===== src/rtl/ifft_bfp_reorder.sv =====
// Ping-pong frame buffer after the IFFT core: re-emits each frame in natural order with
// block-exponent compensation and symmetric saturation. IFFT_BFP_CP_INSERT_EN prepends a cyclic prefix.
module ifft_bfp_reorder #(
   parameter int N         = 64,
   parameter int LOG2N     = 6,
   parameter int IN_W      = 16,
   parameter int OUT_W     = 16,
   parameter int EXP_W     = 6,
   parameter int SHIFT_OFS = 0,
   parameter int BITREV_IN = 0,
   parameter int CP_LEN    = 16
) (
   input  logic             ifft_clk,
   input  logic             ifft_rst_n,
   input  logic             din_valid,
   input  logic [IN_W-1:0]  din_real,
   input  logic [IN_W-1:0]  din_imag,
   input  logic [LOG2N-1:0] din_index,
   input  logic [EXP_W-1:0] din_exp,
   input  logic             dout_ready,
   output logic             dout_valid,
   output logic [OUT_W-1:0] dout_real,
   output logic [OUT_W-1:0] dout_imag,
   output logic [LOG2N-1:0] dout_index,
   output logic             dout_sop,
   output logic             dout_eop,
   output logic             overflow,
   output logic             sat_flag
);
`ifdef IFFT_BFP_CP_INSERT_EN
   localparam int CP_N = CP_LEN;
`else
   localparam int CP_N = 0 * CP_LEN;
`endif
   localparam int FRAME_LEN = N + CP_N;
   localparam int CNT_W     = LOG2N + 1;
   localparam int S_W       = EXP_W + 2;
   localparam int WW        = IN_W + OUT_W + 2;
   localparam logic [CNT_W-1:0] LAST_POS = CNT_W'(FRAME_LEN - 1);
   localparam logic signed [WW-1:0] MAXV = {{(WW-OUT_W+1){1'b0}}, {(OUT_W-1){1'b1}}};
   localparam logic signed [WW-1:0] MINV = -MAXV;

   typedef enum logic {IDLE, READ} state_t;

   logic [2*IN_W-1:0] mem [0:2*N-1];
   logic              wbank, rbank;
   logic [LOG2N-1:0]  wcnt;
   logic [1:0]        full, full_n;
   logic [EXP_W-1:0]  bexp [2];
   logic [EXP_W-1:0]  exp_lat;
   logic [LOG2N-1:0]  waddr;
   logic              blocked, wr_ok, wr_last;
   state_t            state, state_n;
   logic [CNT_W-1:0]  rcnt, rcnt_n;
   logic              adv, issue, rel;
   logic [LOG2N-1:0]  raddr;
   logic [2*IN_W-1:0] rdata;
   logic              p1_valid, p1_sop, p1_eop;
   logic [LOG2N-1:0]  p1_index;
   logic [EXP_W-1:0]  p1_exp;
   logic signed [S_W-1:0] e_ext, shift;
   logic [OUT_W:0]    res_re, res_im;

   // Returns {clip, value}; shift amounts are clamped where the result no longer changes.
   function automatic logic [OUT_W:0] compensate(input logic signed [IN_W-1:0] x,
                                                 input logic signed [S_W-1:0]  s);
      logic signed [WW-1:0] xw, r, rnd;
      logic [S_W-1:0]       mag;
      xw  = WW'(x);
      mag = s[S_W-1] ? S_W'(-s) : S_W'(s);
      r   = xw;
      if (!s[S_W-1] && (s != '0)) begin
         if (mag > S_W'(OUT_W)) mag = S_W'(OUT_W);
         r = xw <<< mag;
      end else if (s[S_W-1]) begin
         if (mag > S_W'(IN_W + 1)) mag = S_W'(IN_W + 1);
         rnd = WW'(1) <<< (mag - 1'b1);
         r   = (xw + rnd) >>> mag;
      end
      if (r > MAXV) return {1'b1, MAXV[OUT_W-1:0]};
      if (r < MINV) return {1'b1, MINV[OUT_W-1:0]};
      return {1'b0, r[OUT_W-1:0]};
   endfunction

   assign adv = !dout_valid || dout_ready;

   always_comb begin
      waddr = din_index;
      if (BITREV_IN != 0)
         for (int unsigned i = 0; i < LOG2N; i++) waddr[i] = din_index[LOG2N-1-i];
      // A bank released by the reader this cycle is already free for the writer.
      blocked = full[wbank] && !(rel && (rbank == wbank));
      wr_ok   = din_valid && !blocked;
      wr_last = wr_ok && (wcnt == LOG2N'(N - 1));
      full_n  = full;
      if (rel)     full_n[rbank] = 1'b0;
      if (wr_last) full_n[wbank] = 1'b1;
   end

   always_ff @(posedge ifft_clk) begin
      if (!ifft_rst_n) begin
         wbank    <= 1'b0;
         rbank    <= 1'b0;
         wcnt     <= '0;
         exp_lat  <= '0;
         full     <= '0;
         bexp[0]  <= '0;
         bexp[1]  <= '0;
         overflow <= 1'b0;
      end else begin
         overflow <= din_valid && blocked;
         if (wr_ok) begin
            if (wcnt == '0) exp_lat <= din_exp;
            if (wr_last) begin
               wcnt        <= '0;
               wbank       <= ~wbank;
               bexp[wbank] <= exp_lat;
            end else begin
               wcnt <= wcnt + 1'b1;
            end
         end
         if (rel) rbank <= ~rbank;
         full <= full_n;
      end
   end

   always_ff @(posedge ifft_clk) begin
      if (wr_ok) mem[{wbank, waddr}] <= {din_real, din_imag};
      if (adv)   rdata <= mem[{rbank, raddr}];
   end

   always_ff @(posedge ifft_clk) begin
      if (!ifft_rst_n) begin
         state <= IDLE;
         rcnt  <= '0;
      end else begin
         state <= state_n;
         rcnt  <= rcnt_n;
      end
   end

   // IDLE issues position 0 itself so a newly filled bank starts without an extra cycle.
   always_comb begin
      state_n = state;
      rcnt_n  = rcnt;
      issue   = 1'b0;
      rel     = 1'b0;
      case (state)
         IDLE: if (adv && full[rbank]) begin
            issue   = 1'b1;
            rcnt_n  = CNT_W'(1);
            state_n = READ;
         end
         READ: if (adv) begin
            issue = 1'b1;
            if (rcnt == LAST_POS) begin
               rel     = 1'b1;
               rcnt_n  = '0;
               state_n = full[rbank ^ 1'b1] ? READ : IDLE;
            end else begin
               rcnt_n = rcnt + 1'b1;
            end
         end
         default: state_n = IDLE;
      endcase
`ifdef IFFT_BFP_CP_INSERT_EN
      raddr = (rcnt < CNT_W'(CP_N)) ? LOG2N'(rcnt + CNT_W'(N - CP_N)) : LOG2N'(rcnt - CNT_W'(CP_N));
`else
      raddr = rcnt[LOG2N-1:0];
`endif
   end

   always_comb begin
      e_ext  = {{2{p1_exp[EXP_W-1]}}, p1_exp};
      shift  = -e_ext - S_W'(SHIFT_OFS);
      res_re = compensate(rdata[2*IN_W-1:IN_W], shift);
      res_im = compensate(rdata[IN_W-1:0], shift);
   end

   always_ff @(posedge ifft_clk) begin
      if (!ifft_rst_n) begin
         p1_valid   <= 1'b0;
         p1_sop     <= 1'b0;
         p1_eop     <= 1'b0;
         p1_index   <= '0;
         p1_exp     <= '0;
         dout_valid <= 1'b0;
         dout_sop   <= 1'b0;
         dout_eop   <= 1'b0;
         dout_real  <= '0;
         dout_imag  <= '0;
         dout_index <= '0;
         sat_flag   <= 1'b0;
      end else if (adv) begin
         p1_valid   <= issue;
         p1_sop     <= issue && (rcnt == '0);
         p1_eop     <= issue && (rcnt == LAST_POS);
         p1_index   <= raddr;
         p1_exp     <= bexp[rbank];
         dout_valid <= p1_valid;
         dout_sop   <= p1_valid && p1_sop;
         dout_eop   <= p1_valid && p1_eop;
         if (p1_valid) begin
            dout_real  <= res_re[OUT_W-1:0];
            dout_imag  <= res_im[OUT_W-1:0];
            dout_index <= p1_index;
            sat_flag   <= (p1_sop ? 1'b0 : sat_flag) | res_re[OUT_W] | res_im[OUT_W];
         end
      end
   end
endmodule

===== config.mk =====
export PLATFORM = asap7
export DESIGN_NAME = ifft_bfp_reorder
export DESIGN_NICKNAME = d
export VERILOG_FILES = /design/src/rtl/ifft_bfp_reorder.sv
export SDC_FILE = /design/constraint.sdc
export NUM_CORES = 2
export LEC_CHECK = 0
export BUFFER_PORTS_ARGS = -buffer_cell BUFx4_ASAP7_75t_R
export CAP_MARGIN = 15
export CORE_MARGIN = 1
export CORE_UTILIZATION = 55
export CORNER = BC
export DETAILED_ROUTE_END_ITERATION = 7
export HOLD_SLACK_MARGIN = 12.0
export PLACE_DENSITY = 0.73
export SLEW_MARGIN = 20
export SYNTH_ARGS = -nofsm -noshare
export SYNTH_HDL_FRONTEND = slang
export SYNTH_MEMORY_MAX_BITS = 65536
export SYNTH_SLANG_ARGS = --single-unit

===== constraint.sdc =====
# times in ps, capacitances in fF
create_clock -name ifft_clk -period 600 [get_ports ifft_clk]
set_input_delay 120 -clock ifft_clk [delete_from_list [all_inputs] [get_ports ifft_clk]]
set_output_delay 120 -clock ifft_clk [all_outputs]
set_load 1 [all_outputs]

==> key figures <==
Timing
  • Layout Skew: 16.80 ps
  • Total setup violations reported at the end of the flow: 0
  • Part of the cycle the worst path needs: 0.9569
  • Number of failing hold endpoints at the final stage: 0
  • Worst slew margin: 0.1254
  • Max Transition Viols Final: 0
  • Actual slew at the worst max-slew pin: 279.9 ps
  • Summed negative setup slack over all endpoints: 0 ps
  • Unrepaired setup endpoints after global routing: no
  • Max Freq: 1742 MHz
  • Minimum clock period after layout: 574.1 ps
  • Worst hold margin: 37.61 ps

Critical path
  • Worst setup startpoint: p1_exp[4]$_SDFFE_PN0P_
  • Maximum single-stage delay on the critical path: ~51 ps
  • Critical Path, Cell by Cell: BUFx3 -> OR2x2 -> OA22x2 -> NOR2x1 -> FAx1 -> FAx1 -> INVx1 -> MAJx2 -> OA21x2 -> OR4x1 -> AO211x2 -> OA211x2 -> OR3x1 -> AO221x1 -> AO221x1 -> OA211x2 -> AND4x1 -> AO31x2 -> NAND2x2 -> AND3x2
  • Count of buffer and inverter cells on the critical path: 2
  • Worst setup path category: reg2reg
  • Critical Path RT: ~700 ps
  • Type of element launching the critical path: flip-flop
  • Worst Path Max Fanout: 18
  • CP delay by family, top: compound AO/OA/AOI/OAI gates
  • Flop-to-flop setup slack: 26 ps
  • Type of element capturing the critical path: flip-flop
  • CP max stage cell: DFFHQNx1
  • Data arrival time of the critical path: 671 ps
  • Beginning of the worst register-to-register path: p1_exp[4]$_SDFFE_PN0P_
  • Worst reg2reg path endpoint: dout_real[13]$_SDFFE_PN0P_
  • Worst R2R Path Depth: 20

Synth
  • Async set or reset register ratio after synthesis: 0
  • Main synth FF type: DFFHQNx1
  • Cell count after synthesis: 21.10k
  • Mean post-synth cell area: 0.1314 µm²
  • Dominant cell by count in the synthesized netlist: AO21x1
  • Post-synthesis cell type count: 51
  • Top cell types by occurrence after synthesis: 6054 x AO21x1, 4222 x DFFHQNx1, 4201 x NOR2x1
  • Flop and latch count out of synthesis: 4222
  • Largest area contributor in the netlist: DFFHQNx1
  • Fraction of post-synthesis cell area in the top cell type by area: 0.4439
  • Netlist area before placement: 2773 µm²
  • Fraction of the yosys area taken by sequential cells: 0.4439
  • Warnings from Yosys: 1
  • Synth area leaders: DFFHQNx1 44%, AO21x1 19%, NOR2x1 13%
  • Total nets after synthesis: 21.15k

Hold path
  • Worst Hold Depth: 2
  • Terminating pin of the worst hold path: mem[17][6]$_DFFE_PP_
  • Tightest Hold Check Type: in2reg
  • Beginning of the worst hold path: din_imag[6]

Flow run
  • Number of maximum-capacitance constraint violations: 0

Cells and area
  • Filler Cells Inserted: 24.25k
  • Share of final-layout standard cells stronger than drive strength 1: 0.1505
  • Non-filler instance count after layout: roughly 21k
  • Signed area change from the synthesized netlist to the final layout: 2.133%
  • Final #Nets: 19.86k
  • Post-route cell area: 2832 µm²
  • Antenna diodes: 0

Clocking
  • Post-CTS setup-driven buffer insertion count: 0
  • Clock transition at path regs: 24 ps
  • Clock latency at the later pin of the worst-skew pair: 114 ps
  • Num CTS Buffers: 207
  • H-tree depth: 4
  • Clock sinks: roughly 4.2k
  • Number of buffers on the longest clock path: 4
  • Clock tree root buffer cell: BUFx16f
  • CTS tree: done

Pwr
  • Portion of total power attributed to the clock network: 0.362
  • Tot Pwr: between 20 and 30 mW
  • Reported leakage power: 1863 nW
  • Internal power: approximately 20 mW
  • Worst supply voltage drop on vdd: 4.252 mV
  • Net Switching: a little under 6 mW
  • Fraction of power spent switching nets: 0.2316
  • P per Cell Area: 9094 nW/µm²
  • Relative contribution of sequential cells to total power: 0.510
  • Logic gate share of total power: 0.128

Floorplan
  • Effective utilization at floorplan: 0.5525
  • Die ar.: 5330 µm²
  • Overall die width: between 70 and 80 µm
  • Std cell rows: roughly 260
  • Die Span Y: about 73 µm
  • Placeable core region: ~5000 µm²
  • Boundary pin count: 91

Placed design
  • I/O Buffers: 90
  • Weighted congestion at the end of routability-driven global placement: between 0.6 and 0.7
  • Placed cell count: roughly 20k
  • Half-perimeter wire length after detailed placement: 42760 µm
  • Placed Instance Area: 2713 µm²

Routing
  • WL M3: 32790 µm
  • Count of routing violations after the opening detailed-route iteration: about 5.6k
  • Routed vias: 191.4k
  • M2 layer wirelength in the final routing: 25100 µm
  • TritonRoute pass-1 iters: 5
  • Routed M4 length: 9745 µm
  • Wire length after detailed routing: about 70000 µm
  • # DRC: 0
  • Antenna Violating Nets Remaining: 0
  • Vias per cell: 9.220
  • Routed length per instance: 3.344 µm

Status
  • Outcome: finished, final reports clean

Global route
  • Grt ovf: 0
  • Global-route wire length before repair: 99820 µm
  • Via count of the first global-routing pass: between 150k and 200k
  • Overall routing resource usage: 0.1483
  • Pin count of the biggest net entering global routing: 112
[layer usage]
metal,part of all wire,GRT usage,up-vias
M7,0,0,-
M6,0.00030,0,0
M5,0.026,0.02469,24
M4,0.14,0.03838,853
M3,0.47,0.2984,14060
M2,0.36,0.3627,106100
M1,-,-,70400
[power groups by stage]
stage               logic [mW]  clock network (mW)  registers, mW
global placement          3.23                   0           13.5
floorplan                 3.02                   0           13.4
finish                    3.30                9.32           13.1
detailed placement        3.25                   0           13.5
CTS                       3.27                9.32           13.1
global route              3.43                9.60           13.2
[through the flow]
step | setup WS, ps | utilization
after floorplan | 49.23 | -
after global placement | 32.68 | 0.5405
after detailed placement | 34.48 | 0.5405
after CTS | 39.01 | 0.5634
after global routing | 14.51 | 0.5643
final | 25.85 | 0.5643
[cell type report]
cell class                 instances  area (µm²)  area share
clock buffer                     317       109.5     0.03866
timing repair buffer             741       80.70     0.02849
clock inverter                    55       5.220    0.001843
inverter                         100       4.564    0.001611
tap                              788       22.98    0.008112
multi-input combinational      14540        1378      0.4866
sequential                      4222        1231      0.4347
[state kept, by name (all words and copies together) (netlist names), 2 cells and up]
register	cells
p1_exp	6
mem	4096
rdata	32
dout_index	6
dout_imag	16
full	2
p1_index	6
rcnt	7
wcnt	6
exp_lat	6
dout_real	16
bexp	12
[worst reg2reg max path: stages, from the launching register on]
cell and delay [ps]:
DFFHQNx1 51, BUFx3 34, OR2x2 33, OA22x2 25
NOR2x1 16, FAx1 36, FAx1 36, INVx1 13
MAJx2 25, OA21x2 23, OR4x1 38, AO211x2 23
OA211x2 26, OR3x1 28, AO221x1 24, AO221x1 26
OA211x2 29, AND4x1 13, AO31x2 18, NAND2x2 20
AND3x2 27
[timing repair]
| action | CTS | global route |
|---|---|---|
| endpoints found under the hold margin | 7 | 0 |
| hold buffers | 7 | 0 |
| gates resized for setup | 0 | 0 |
[logic make-up after synthesis]
group / share of synthesized area
compound gates: 0.2833
xor+xnor: 0.003254
fa+ha+maj: 0.0006466
buf+inv: 0.06085
flops: 0.4439
simple gates: 0.2081
[worst max path at each step]
stage | end | cells past startpoint
finish | dout_real[13]$_SDFFE_PN0P_ | 20
global route | dout_real[7]$_SDFFE_PN0P_ | 20
CTS | dout_real[7]$_SDFFE_PN0P_ | 20
detailed placement | dout_real[5]$_SDFFE_PN0P_ | 20
global placement | dout_real[2]$_SDFFE_PN0P_ | 20
floorplan | sat_flag$_SDFFE_PN0P_ | 21
[layout by cell type (no fill, tap or decap), types with 130 or more instances in the layout]
master / count
BUFx6f: 197
OR3x1: 376
AO221x1: 1112
BUFx3: 433
BUFx24: 205
OR2x2: 130
OA211x2: 261
DFFHQNx1: 4216
AND3x1: 594
OA21x2: 226
AND2x2: 996
AO21x1: 6053
NOR2x1: 4135
No activity file was read; power rests on OpenSTA's default activity.
